==> src/rtl/i2c_arb_pkg.sv <==
// Shared types and widths for the I2C transaction arbiter.
package i2c_arb_pkg;

   localparam int unsigned I2C_ADDR_W = 8;
   localparam int unsigned I2C_DATA_W = 24;
   localparam int unsigned I2C_WDOG_W = 16;

   // Legacy state encodings, kept so existing decode logic elsewhere still matches.
   localparam logic [1:0] ST_IDLE      = 2'd0;
   localparam logic [1:0] ST_LAUNCH    = 2'd1;
   localparam logic [1:0] ST_WAIT_STOP = 2'd2;
   localparam logic [1:0] ST_RESPOND   = 2'd3;

   typedef enum logic [1:0] {
      IDLE      = ST_IDLE,
      LAUNCH    = ST_LAUNCH,
      WAIT_STOP = ST_WAIT_STOP,
      RESPOND   = ST_RESPOND
   } i2c_arb_state_t;

endpackage

==> src/rtl/i2c_rr_picker.sv <==
// Round-robin search: first pending request at or above rr_ptr, wrapping.
module i2c_rr_picker
   import i2c_arb_pkg::*;
#(
   parameter int unsigned NUM_REQ = 4,
   parameter int unsigned PTR_W   = 2
) (
   input  logic [NUM_REQ-1:0] req_valid,
   input  logic [PTR_W-1:0]   rr_ptr,
   output logic               any,
   output logic [PTR_W-1:0]   owner
);

   int unsigned idx;

   always_comb begin
      any   = 1'b0;
      owner = '0;
      idx   = 0;
      for (int unsigned i = 0; i < NUM_REQ; i++) begin
         idx = (32'(rr_ptr) + i) % NUM_REQ;
         if (!any && req_valid[idx]) begin
            any   = 1'b1;
            owner = PTR_W'(idx);
         end
      end
   end

endmodule

==> src/rtl/i2c_txn_arbiter.sv <==
// Shares one I2C controller between NUM_REQ requesters, one whole transaction at a time,
// tracking completion from START/STOP on the controller's scl/sda_out.
module i2c_txn_arbiter
   import i2c_arb_pkg::*;
#(
   parameter int unsigned NUM_REQ        = 4,
   parameter int unsigned TIMEOUT_CYCLES = 20000
) (
   input  logic                             clk,
   input  logic                             rst,
   input  logic [NUM_REQ-1:0]               req_valid,
   input  logic [NUM_REQ*I2C_ADDR_W-1:0]    req_addr,
   input  logic [NUM_REQ*I2C_DATA_W-1:0]    req_wdata,
   output logic [NUM_REQ-1:0]               req_grant,
   output logic [NUM_REQ-1:0]               rsp_valid,
   output logic [I2C_DATA_W-1:0]            rsp_rdata,
   output logic                             rsp_nack,
   output logic                             rsp_timeout,
   output logic                             busy,
   output logic                             i2c_start,
   output logic [I2C_ADDR_W-1:0]            i2c_addr,
   output logic [I2C_DATA_W-1:0]            i2c_data_snt,
   input  logic                             i2c_scl,
   input  logic                             i2c_sda_out,
   input  logic                             i2c_ack,
   input  logic [I2C_DATA_W-1:0]            i2c_data_rcv
);

   localparam int unsigned PTR_W = (NUM_REQ > 1) ? $clog2(NUM_REQ) : 1;
   localparam logic [I2C_WDOG_W-1:0] WDOG_LAST = I2C_WDOG_W'(TIMEOUT_CYCLES - 1);
   localparam logic [PTR_W-1:0]      PTR_LAST  = PTR_W'(NUM_REQ - 1);

   i2c_arb_state_t         state;
   logic [PTR_W-1:0]       rr_ptr;
   logic [PTR_W-1:0]       owner_q;
   logic [I2C_WDOG_W-1:0]  wdog;
   logic                   sda_q;
   logic                   scl_q;

   logic                   pick_any;
   logic [PTR_W-1:0]       pick_idx;
   logic                   start_det;
   logic                   stop_det;
   logic                   wdog_exp;
   logic                   done_ok;
   logic                   done_to;

   i2c_rr_picker #(
      .NUM_REQ (NUM_REQ),
      .PTR_W   (PTR_W)
   ) u_picker (
      .req_valid (req_valid),
      .rr_ptr    (rr_ptr),
      .any       (pick_any),
      .owner     (pick_idx)
   );

   always_comb begin
      start_det = sda_q & ~i2c_sda_out & scl_q & i2c_scl;
      stop_det  = ~sda_q & i2c_sda_out & scl_q & i2c_scl;
      wdog_exp  = (wdog == WDOG_LAST);
      done_ok   = (state == WAIT_STOP) && stop_det;
      // A bus event seen in the final watchdog cycle takes priority over expiry.
      done_to   = wdog_exp && !done_ok &&
                  ((state == WAIT_STOP) || ((state == LAUNCH) && !start_det));
   end

   always_ff @(posedge clk) begin
      if (rst) begin
         state        <= IDLE;
         rr_ptr       <= '0;
         owner_q      <= '0;
         wdog         <= '0;
         sda_q        <= 1'b1;
         scl_q        <= 1'b1;
         req_grant    <= '0;
         rsp_valid    <= '0;
         rsp_rdata    <= '0;
         rsp_nack     <= 1'b0;
         rsp_timeout  <= 1'b0;
         busy         <= 1'b0;
         i2c_start    <= 1'b0;
         i2c_addr     <= '0;
         i2c_data_snt <= '0;
      end else begin
         sda_q     <= i2c_sda_out;
         scl_q     <= i2c_scl;
         req_grant <= '0;
         rsp_valid <= '0;

         if (done_ok || done_to) begin
            state       <= RESPOND;
            i2c_start   <= 1'b0;
            rsp_valid   <= NUM_REQ'(1) << owner_q;
            rsp_timeout <= done_to;
            rsp_nack    <= done_ok & i2c_ack;
            rsp_rdata   <= (done_ok && i2c_addr[0]) ? i2c_data_rcv : '0;
         end else begin
            case (state)
               IDLE: begin
                  if (pick_any) begin
                     owner_q      <= pick_idx;
                     i2c_addr     <= req_addr[pick_idx*I2C_ADDR_W +: I2C_ADDR_W];
                     i2c_data_snt <= req_wdata[pick_idx*I2C_DATA_W +: I2C_DATA_W];
                     rr_ptr       <= (pick_idx == PTR_LAST) ? '0 : pick_idx + 1'b1;
                     wdog         <= '0;
                     req_grant    <= NUM_REQ'(1) << pick_idx;
                     i2c_start    <= 1'b1;
                     busy         <= 1'b1;
                     state        <= LAUNCH;
                  end
               end
               LAUNCH: begin
                  wdog <= wdog + 1'b1;
                  if (start_det) begin
                     i2c_start <= 1'b0;
                     state     <= WAIT_STOP;
                  end
               end
               WAIT_STOP: begin
                  wdog <= wdog + 1'b1;
               end
               RESPOND: begin
                  busy  <= 1'b0;
                  state <= IDLE;
               end
               default: state <= IDLE;
            endcase
         end
      end
   end

endmodule

==> config.mk <==
export PLATFORM = ihp-sg13g2
export DESIGN_NAME = i2c_txn_arbiter
export DESIGN_NICKNAME = d
export VERILOG_FILES = /design/src/rtl/i2c_arb_pkg.sv /design/src/rtl/i2c_rr_picker.sv /design/src/rtl/i2c_txn_arbiter.sv
export SDC_FILE = /design/constraint.sdc
export NUM_CORES = 1
export LEC_CHECK = 0
export BUFFER_PORTS_ARGS = -buffer_cell sg13g2_buf_2
export CAP_MARGIN = 20
export CORE_ASPECT_RATIO = 1.2
export CORE_UTILIZATION = 30
export CTS_CLUSTER_DIAMETER = 30
export DETAILED_ROUTE_END_ITERATION = 8
export PLACE_DENSITY_LB_ADDON = 0.3
export SYNTH_ARGS = -nofsm -noshare
export SYNTH_HDL_FRONTEND = slang
export SYNTH_HIERARCHICAL = 1
export SYNTH_SLANG_ARGS = --single-unit
==> constraint.sdc <==
create_clock -name clk -period 1.79 [get_ports clk]
set_input_delay 0.0895 -clock clk [delete_from_list [all_inputs] [get_ports clk]]
set_output_delay 0.0895 -clock clk [all_outputs]
set_load 0.1 [all_outputs]
==> results of run 1 <==
==> area by class of cell <==
cell class | instances | area (sq um) | area share (%)
tie cells | 92 | 668 | 5.17
repair buffers | 305 | 2920 | 22.6
flip-flops and latches | 92 | 4510 | 34.9
clock inverters | 4 | 21.8 | 0.168
inverters | 13 | 70.8 | 0.547
multi-input cells | 326 | 3990 | 30.9
clock buffers | 17 | 749 | 5.80
==> through the flow <==
| step | cells | power (mW) | area (sq um) | util [%] |
|---|---|---|---|---|
| 3_5_place_dp | 799 | 4.62 | 11700 | 40.1 |
| 4_1_cts | 849 | 6.66 | 12900 | 44.3 |
| 6_report | 849 | 6.60 | 12900 | 44.3 |
| 2_1_floorplan | 563 | 4.23 | 9660 | - |
| 3_3_place_gp | 799 | 4.61 | 11700 | 40.1 |
| 5_1_grt | 849 | 6.86 | 12900 | 44.3 |
==> routing by layer <==
layer | GRT usage (%) | vias up
Metal1 | - | 2442
Metal2 | 15.1 | 1967
Metal3 | 12.6 | 44
Metal4 | 0 | 0
Metal5 | 0 | -
==> flip-flops by register name (all words and copies together) (netlist names) <==
name	flops
req_grant	4
wdog	16
rsp_nack	1
owner_q	2
rsp_rdata	24
scl_q	1
i2c_data_snt	24
rsp_timeout	1
i2c_addr	8
rsp_valid	4
i2c_start	1
rr_ptr	2
sda_q	1
busy	1
state	2
==> worst register-to-register path, stage by stage (launching register included) <==
cell	delay, ns
sg13g2_dfrbpq_1	0.26
sg13g2_nand2b_1	0.14
sg13g2_o21ai_1	0.24
sg13g2_nand4_1	0.14
sg13g2_buf_1	0.14
sg13g2_nand3_1	0.07
sg13g2_a21oi_1	0.06
sg13g2_dlygate4sd3_1	0.38
==> final timing paths <==
kind,from,endpoint,slack [ns],cells after the start
setup / recovery,i2c_scl,rsp_nack,0.23,10
hold / removal,req_wdata[23],i2c_data_snt[23],0.14,4
setup reg to reg,state[1],rsp_nack,0.25,7
hold reg to reg,rsp_timeout,rsp_timeout,0.29,2
==> repair_timing <==
action	4_1_cts	5_1_grt
hold buffers	29	0
gates resized for setup	0	0
hold endpoints to repair	29	0
==> placed cells by master, fill, tap and decap left out <==
master,Yosys,routed
sg13g2_nor3_2,1,1
sg13g2_nand3b_1,1,1
sg13g2_xor2_1,6,6
sg13g2_o21ai_1,7,7
sg13g2_tiehi,1,92
sg13g2_and4_1,3,3
sg13g2_xnor2_1,1,1
sg13g2_a21oi_1,49,49
sg13g2_nand4_1,7,7
sg13g2_dfrbpq_1,92,92
sg13g2_nor4_2,5,5
sg13g2_mux2_1,8,8
sg13g2_dlygate4sd3_1,0,29
sg13g2_inv_1,13,17
sg13g2_and4_2,1,1
sg13g2_nand3_1,9,9
sg13g2_buf_1,22,40
sg13g2_a21oi_2,3,3
sg13g2_nand2b_2,1,1
sg13g2_buf_2,7,235
sg13g2_nor2_1,45,45
sg13g2_a221oi_1,1,1
sg13g2_nor4_1,7,7
sg13g2_a21o_1,1,1
sg13g2_and2_2,1,1
sg13g2_mux4_1,32,32
sg13g2_or4_1,1,1
sg13g2_or2_1,2,2
sg13g2_nand2_1,77,77
sg13g2_buf_16,0,16
sg13g2_buf_8,5,2
sg13g2_nor3_1,4,4
sg13g2_a22oi_1,24,24
sg13g2_and3_1,2,2
sg13g2_and2_1,13,13
sg13g2_nand2_2,1,1
sg13g2_nand2b_1,11,11
sg13g2_nor2b_1,2,2
==> power breakdown <==
| group | internal, mW | switching [mW] | total (mW) |
|---|---|---|---|
| Combinational | 0.620 | 0.935 | 1.56 |
| Clock | 1.34 | 0.632 | 1.98 |
| Sequential | 3.00 | 0.0676 | 3.07 |
==> logic make-up after synthesis <==
family          after synthesis
other cells                   1
buf+inv                      53
compound gates               85
flops                        92
mux                          40
xor+xnor                      7
simple gates                194
==> impl_metrics.xml, run 1 <==
<?xml version="1.0" encoding="UTF-8"?>
<metrics>
  <group name="finish">
    <metric name="final_net_count" unit="">1008</metric>
    <metric name="fraction_of_final_layout_cells_with_drive_strength_greater_than_1" unit="%">31.3</metric>
    <metric name="antenna_cells" unit="">0</metric>
    <metric name="fillers" unit="">1749</metric>
    <metric name="syn2layout_area_growth" unit="%">43.6</metric>
  </group>
  <group name="synthesis">
    <metric name="post_synth_most_frequent_cells" unit="">sg13g2_dfrbpq_1 (92), sg13g2_nand2_1 (77), sg13g2_a21oi_1 (49)</metric>
    <metric name="library_cell_with_the_largest_summed_area_after_synthesis" unit="">sg13g2_dfrbpq_1</metric>
    <metric name="synth_compound_area_share" unit="%">9.32</metric>
    <metric name="synth_warnings" unit="">4</metric>
    <metric name="portion_of_netlist_area_occupied_by_mux_cells" unit="%">15.2</metric>
    <metric name="postSynth.topFlopCell" unit="">sg13g2_dfrbpq_1</metric>
    <metric name="netlist_instances" unit="">472</metric>
    <metric name="yosys.area_share.simple" unit="%">18.7</metric>
    <metric name="synth_seq_area_share" unit="%">50.1</metric>
    <metric name="synthXorXnorAreaFrac" unit="%">1.13</metric>
    <metric name="synth_comb_area_leader" unit="">simple AND/OR/NAND/NOR gates</metric>
    <metric name="synth_area_leaders" unit="">sg13g2_dfrbpq_1 (50%), sg13g2_mux4_1 (14%), sg13g2_nand2_1 (6.2%), sg13g2_a21oi_1 (4.9%), sg13g2_nor2_1 (3.6%)</metric>
    <metric name="yosysTopAreaCellShare" unit="%">50.1</metric>
    <metric name="syn_avg_cell_area" unit="sq um">19.1</metric>
    <metric name="seq_cells_post_synth" unit="">92</metric>
    <metric name="most_common_cell_in_the_synthesized_netlist" unit="">sg13g2_dfrbpq_1</metric>
    <metric name="netlist_area" unit="sq mm">0.00900</metric>
    <metric name="synth.distinct_cells" unit="">38</metric>
  </group>
  <group name="clock_tree">
    <metric name="clk_latency" unit="ns">0.30</metric>
    <metric name="postCtsSetupBuffers" unit="">0</metric>
    <metric name="clock_pin_slew_on_the_worst_setup_and_hold_paths" unit="ns">0.03</metric>
    <metric name="cts_buffer_depth" unit="">2</metric>
    <metric name="clock_sink_count" unit="">92</metric>
    <metric name="ctsRootBufferMaster" unit="">sg13g2_buf_8</metric>
    <metric name="cts_htree_levels" unit="">4</metric>
    <metric name="cts_inserted_buffers" unit="">17</metric>
    <metric name="tritoncts" unit="">built</metric>
  </group>
  <group name="grt">
    <metric name="antenna_found_initial" unit="">0</metric>
    <metric name="grt_util_all_layers" unit="%">6.91</metric>
    <metric name="grt_first_pass_wirelength" unit="mm">33.9</metric>
    <metric name="grt_start_max_net_pins" unit="">17</metric>
    <metric name="globalRouteOverflowTotal" unit="">0</metric>
    <metric name="number_of_global_route_vias_before_repair" unit="">4963</metric>
  </group>
  <group name="setup_path">
    <metric name="cp_slowest_stage_delay" unit="ns">0.37</metric>
    <metric name="worstSetupEndpointType" unit="">register</metric>
    <metric name="criticalPathCategory" unit="">in -&gt; reg</metric>
    <metric name="crit_buf_inv" unit="">4</metric>
    <metric name="timing.critical_path.fanout_max" unit="">4</metric>
    <metric name="worst_ep_required_time" unit="ns">1.97</metric>
    <metric name="crit_path_cell_chain" unit="">dlygate4sd3_1 &gt; buf_2 &gt; nand2_2 &gt; o21ai_1 &gt; o21ai_1 &gt; nand4_1 &gt; buf_1 &gt; nand3_1 &gt; a21oi_1 &gt; dlygate4sd3_1</metric>
    <metric name="cpLargestDelayFamily" unit="">buffers and inverters</metric>
    <metric name="timing.critical_path.slowest_stage_cell" unit="">sg13g2_dlygate4sd3_1</metric>
    <metric name="timing.critical_path.arrival" unit="ns">1.74</metric>
    <metric name="type_of_element_launching_the_critical_path" unit="">primary input</metric>
  </group>
  <group name="drt">
    <metric name="initialDrtViolationCount" unit="">204</metric>
    <metric name="detailroute.wirelength.metal4" unit="um">234</metric>
    <metric name="finalWirelength" unit="mm">22.3</metric>
    <metric name="route.detailed.drc" unit="">0</metric>
    <metric name="detail_route.wl_per_cell" unit="um">26.3</metric>
    <metric name="vias" unit="">4453</metric>
    <metric name="mean_number_of_vias_per_cell" unit="">5.24</metric>
    <metric name="metal2Wirelength" unit="mm">10.7</metric>
    <metric name="detailedRoute.firstPassIterationCount" unit="">4</metric>
    <metric name="top_signal_layer_used" unit="">Metal4</metric>
    <metric name="route.metal3.wl" unit="mm">11.4</metric>
    <metric name="final_antenna_net_count" unit="">0</metric>
  </group>
  <group name="timing">
    <metric name="fin_crit_sh" unit="%">87.2</metric>
    <metric name="setup_ws" unit="ns">0.230</metric>
    <metric name="count_of_final_hold_check_violations" unit="">0</metric>
    <metric name="rsz_0062_raised_after_global_routing" unit="">false</metric>
    <metric name="highest_clock_rate" unit="MHz">641</metric>
    <metric name="final-max-slew-violation-count" unit="">0</metric>
    <metric name="post-route-min-period" unit="ns">1.56</metric>
    <metric name="clock_skew" unit="ns">0.00684</metric>
    <metric name="final.hold.worst_slack" unit="ns">0.145</metric>
    <metric name="max_slew.worst_pin.slew" unit="ns">0.388</metric>
    <metric name="report.final.setup_viol" unit="">0</metric>
    <metric name="worst_slew_margin_rel" unit="%">84.5</metric>
    <metric name="setup_tns" unit="ns">0</metric>
    <metric name="number_of_max_fanout_violations_in_the_final_report" unit="">1</metric>
  </group>
  <group name="floorplanning">
    <metric name="chipWidth" unit="um">193</metric>
    <metric name="chipHeight" unit="um">225</metric>
    <metric name="initial_core_util" unit="%">30.9</metric>
    <metric name="n_tap_cell" unit="">0</metric>
    <metric name="io-pin-count" unit="">229</metric>
    <metric name="rows" unit="">49</metric>
    <metric name="core-area" unit="sq mm">0.0292</metric>
    <metric name="design.die.area" unit="sq mm">0.0434</metric>
  </group>
  <group name="placement">
    <metric name="detailed_place_hpwl" unit="mm">18.2</metric>
    <metric name="gpl.final_weighted_congestion" unit="">0.649</metric>
    <metric name="preCtsSetupSlack" unit="ns">0.275</metric>
    <metric name="numPortBuffers" unit="">228</metric>
  </group>
  <group name="power_and_ir_drop">
    <metric name="ir_drop" unit="mV">6.62</metric>
    <metric name="leakage" unit="nW">1100</metric>
    <metric name="powerDensity" unit="mW/mm^2">511</metric>
  </group>
  <group name="job">
    <metric name="drv_cap" unit="">0</metric>
  </group>
  <group name="status">
    <metric name="violations_in_the_final_reports" unit="">max-fanout violations</metric>
    <metric name="status" unit="">finished, violations left</metric>
  </group>
  <group name="min_path">
    <metric name="min_path_type" unit="">in -&gt; reg</metric>
  </group>
</metrics>
Note: power is estimated with default switching activity, not from simulation.
==> inputs of run 2 (changes only) <==
- CORE_MARGIN: unset -> 30
==> run 2 against run 1 <==
Net effect:
- the run still ends with max-fanout violations unresolved
- hold slack lost 0.051 ns
- die area grew 26%
- highest routed layer unchanged
- combinational power is essentially flat
- largest cell class unchanged
==> impl_metrics.xml, run 2 (synthesis results as in run 1) <==
<?xml version="1.0" encoding="UTF-8"?>
<metrics>
  <group name="setup_path">
    <metric name="type_of_element_launching_the_critical_path" unit="">register</metric>
    <metric name="crit_buf_inv" unit="">2</metric>
    <metric name="timing.critical_path.fanout_max" unit="">6</metric>
    <metric name="worst_ep_required_time" unit="ns">1.96</metric>
    <metric name="timing.critical_path.slowest_stage_cell" unit="">sg13g2_mux4_1</metric>
    <metric name="timing.critical_path.arrival" unit="ns">1.64</metric>
    <metric name="cp_slowest_stage_delay" unit="ns">0.26</metric>
    <metric name="crit_path_cell_chain" unit="">mux2_1 &gt; a221oi_1 &gt; buf_4 &gt; buf_2 &gt; mux4_1 &gt; nand2_1 &gt; a21oi_1</metric>
    <metric name="cpLargestDelayFamily" unit="">multiplexers</metric>
    <metric name="criticalPathCategory" unit="">reg -&gt; reg</metric>
    <metric name="worstSetupEndpointType" unit="">register</metric>
  </group>
  <group name="finish">
    <metric name="final_net_count" unit="">1010</metric>
    <metric name="syn2layout_area_growth" unit="%">43.8</metric>
    <metric name="fraction_of_final_layout_cells_with_drive_strength_greater_than_1" unit="%">31.4</metric>
    <metric name="fin_cells" unit="">851</metric>
    <metric name="reg.largest.list" unit="">i2c_data_snt: 24 flops, rsp_rdata: 24 flops, wdog: 16 flops</metric>
    <metric name="finalInstanceArea" unit="sq mm">0.0129</metric>
    <metric name="layout_commonest_cell" unit="">sg13g2_buf_2</metric>
    <metric name="end_of_flow_core_utilization" unit="%">43.5</metric>
    <metric name="fillers" unit="">1810</metric>
    <metric name="antenna_cells" unit="">0</metric>
    <metric name="layout.cells.most_common_list" unit="">sg13g2_buf_2 (233), sg13g2_dfrbpq_1 (92), sg13g2_tiehi (92)</metric>
  </group>
  <group name="placement">
    <metric name="detailed_place_hpwl" unit="mm">21.1</metric>
    <metric name="place_inst" unit="">803</metric>
    <metric name="numPortBuffers" unit="">228</metric>
    <metric name="dpl_cell_area" unit="sq mm">0.0117</metric>
    <metric name="gpl.final_weighted_congestion" unit="">0.627</metric>
  </group>
  <group name="drt">
    <metric name="top_signal_layer_used" unit="">Metal4</metric>
    <metric name="route.detailed.drc" unit="">0</metric>
    <metric name="final_antenna_net_count" unit="">0</metric>
    <metric name="detailroute.wirelength.metal4" unit="um">238</metric>
    <metric name="metal2Wirelength" unit="mm">11.6</metric>
    <metric name="route.metal3.wl" unit="mm">13.4</metric>
    <metric name="initialDrtViolationCount" unit="">193</metric>
    <metric name="detail_route.wl_per_cell" unit="um">29.7</metric>
    <metric name="vias" unit="">4472</metric>
    <metric name="detailedRoute.firstPassIterationCount" unit="">4</metric>
    <metric name="finalWirelength" unit="mm">25.2</metric>
    <metric name="mean_number_of_vias_per_cell" unit="">5.25</metric>
  </group>
  <group name="status">
    <metric name="violations_in_the_final_reports" unit="">max-fanout violations</metric>
    <metric name="status" unit="">finished, violations left</metric>
  </group>
  <group name="clock_tree">
    <metric name="cts_inserted_buffers" unit="">17</metric>
    <metric name="clock_pin_slew_on_the_worst_setup_and_hold_paths" unit="ns">0.03</metric>
    <metric name="clock_sink_count" unit="">92</metric>
    <metric name="postCtsResizedCells" unit="">0</metric>
    <metric name="cts_buffer_depth" unit="">2</metric>
    <metric name="clk_latency" unit="ns">0.30</metric>
    <metric name="cts_htree_levels" unit="">4</metric>
    <metric name="tritoncts" unit="">built</metric>
    <metric name="ctsRootBufferMaster" unit="">sg13g2_buf_8</metric>
  </group>
  <group name="floorplanning">
    <metric name="core-area" unit="sq mm">0.0298</metric>
    <metric name="chipHeight" unit="um">250</metric>
    <metric name="initial_core_util" unit="%">30.3</metric>
    <metric name="io-pin-count" unit="">229</metric>
    <metric name="rows" unit="">50</metric>
    <metric name="chipWidth" unit="um">218</metric>
    <metric name="n_tap_cell" unit="">0</metric>
    <metric name="design.die.area" unit="sq mm">0.0545</metric>
  </group>
  <group name="timing">
    <metric name="fin_crit_sh" unit="%">82.0</metric>
    <metric name="count_of_final_hold_check_violations" unit="">0</metric>
    <metric name="rsz_0062_raised_after_global_routing" unit="">false</metric>
    <metric name="worst_slew_margin_rel" unit="%">87.4</metric>
    <metric name="setup_tns" unit="ns">0</metric>
    <metric name="max_slew.worst_pin.slew" unit="ns">0.315</metric>
    <metric name="post-route-min-period" unit="ns">1.47</metric>
    <metric name="clock_skew" unit="ns">0.00182</metric>
    <metric name="highest_clock_rate" unit="MHz">681</metric>
    <metric name="report.final.setup_viol" unit="">0</metric>
    <metric name="final-max-slew-violation-count" unit="">0</metric>
    <metric name="number_of_max_fanout_violations_in_the_final_report" unit="">1</metric>
  </group>
  <group name="grt">
    <metric name="grt_start_max_net_pins" unit="">17</metric>
    <metric name="grt_util_all_layers" unit="%">6.18</metric>
    <metric name="globalRouteOverflowTotal" unit="">0</metric>
    <metric name="antenna_found_initial" unit="">0</metric>
    <metric name="grt_first_pass_wirelength" unit="mm">37.0</metric>
    <metric name="number_of_global_route_vias_before_repair" unit="">4900</metric>
  </group>
  <group name="job">
    <metric name="drv_cap" unit="">0</metric>
  </group>
  <group name="power_and_ir_drop">
    <metric name="total_power" unit="mW">6.61</metric>
    <metric name="ir_drop" unit="mV">9.12</metric>
    <metric name="leakage" unit="nW">1130</metric>
    <metric name="powerDensity" unit="mW/mm^2">510</metric>
  </group>
  <group name="min_path">
    <metric name="min_path_type" unit="">in -&gt; reg</metric>
  </group>
</metrics>
==> run 2: report_power, final <==
part / total (mW) / switching [mW] / internal [mW]
sequential: 3.07 / 0.0681 / 3.00
clock: 1.97 / 0.624 / 1.34
combinational: 1.57 / 0.945 / 0.628
==> run 2: what timing repair did <==
item                                   4_1_cts  5_1_grt
hold buffers                                27        0
endpoints found under the hold margin       27        0
setup buffers                                0        0
==> run 2: final cells by class <==
class	instances	area [sq um]	area share, %
sequential	92	4510	34.8
inverter	13	70.8	0.546
clock inverter	4	21.8	0.168
clock buffer	17	749	5.79
tie	92	668	5.16
multi-input combinational	326	3990	30.8
timing repair buffer	307	2940	22.7
==> run 2: tightest hold or removal path, cell delays in order <==
cell and delay [ns]:
sg13g2_buf_2 0.11, sg13g2_nand2b_1 0.09, sg13g2_o21ai_1 0.06
==> run 2: metrics by stage <==
step	worst slack, ns	hold WS [ns]
floorplan	0.276	0.198
global placement	0.327	0.270
detailed placement	0.303	0.274
CTS	0.305	0.0910
global route	0.169	0.106
finish	0.323	0.0938
==> run 2: final timing paths <==
kind         slack, ns  cells past startpoint              from               end
max               0.32                      7         rr_ptr[1]  i2c_data_snt[10]
min               0.09                      3               rst           wdog[0]
max reg2reg       0.32                      7         rr_ptr[1]  i2c_data_snt[10]
min reg2reg       0.30                      2  i2c_data_snt[20]  i2c_data_snt[20]
==> run 2: routing by layer <==
metal   global-route usage (%)  vias to the layer above
Metal5                       0                        -
Metal2                    13.4                     1981
Metal4                  0.0161                        0
Metal1                       -                     2442
Metal3                    11.5                       49
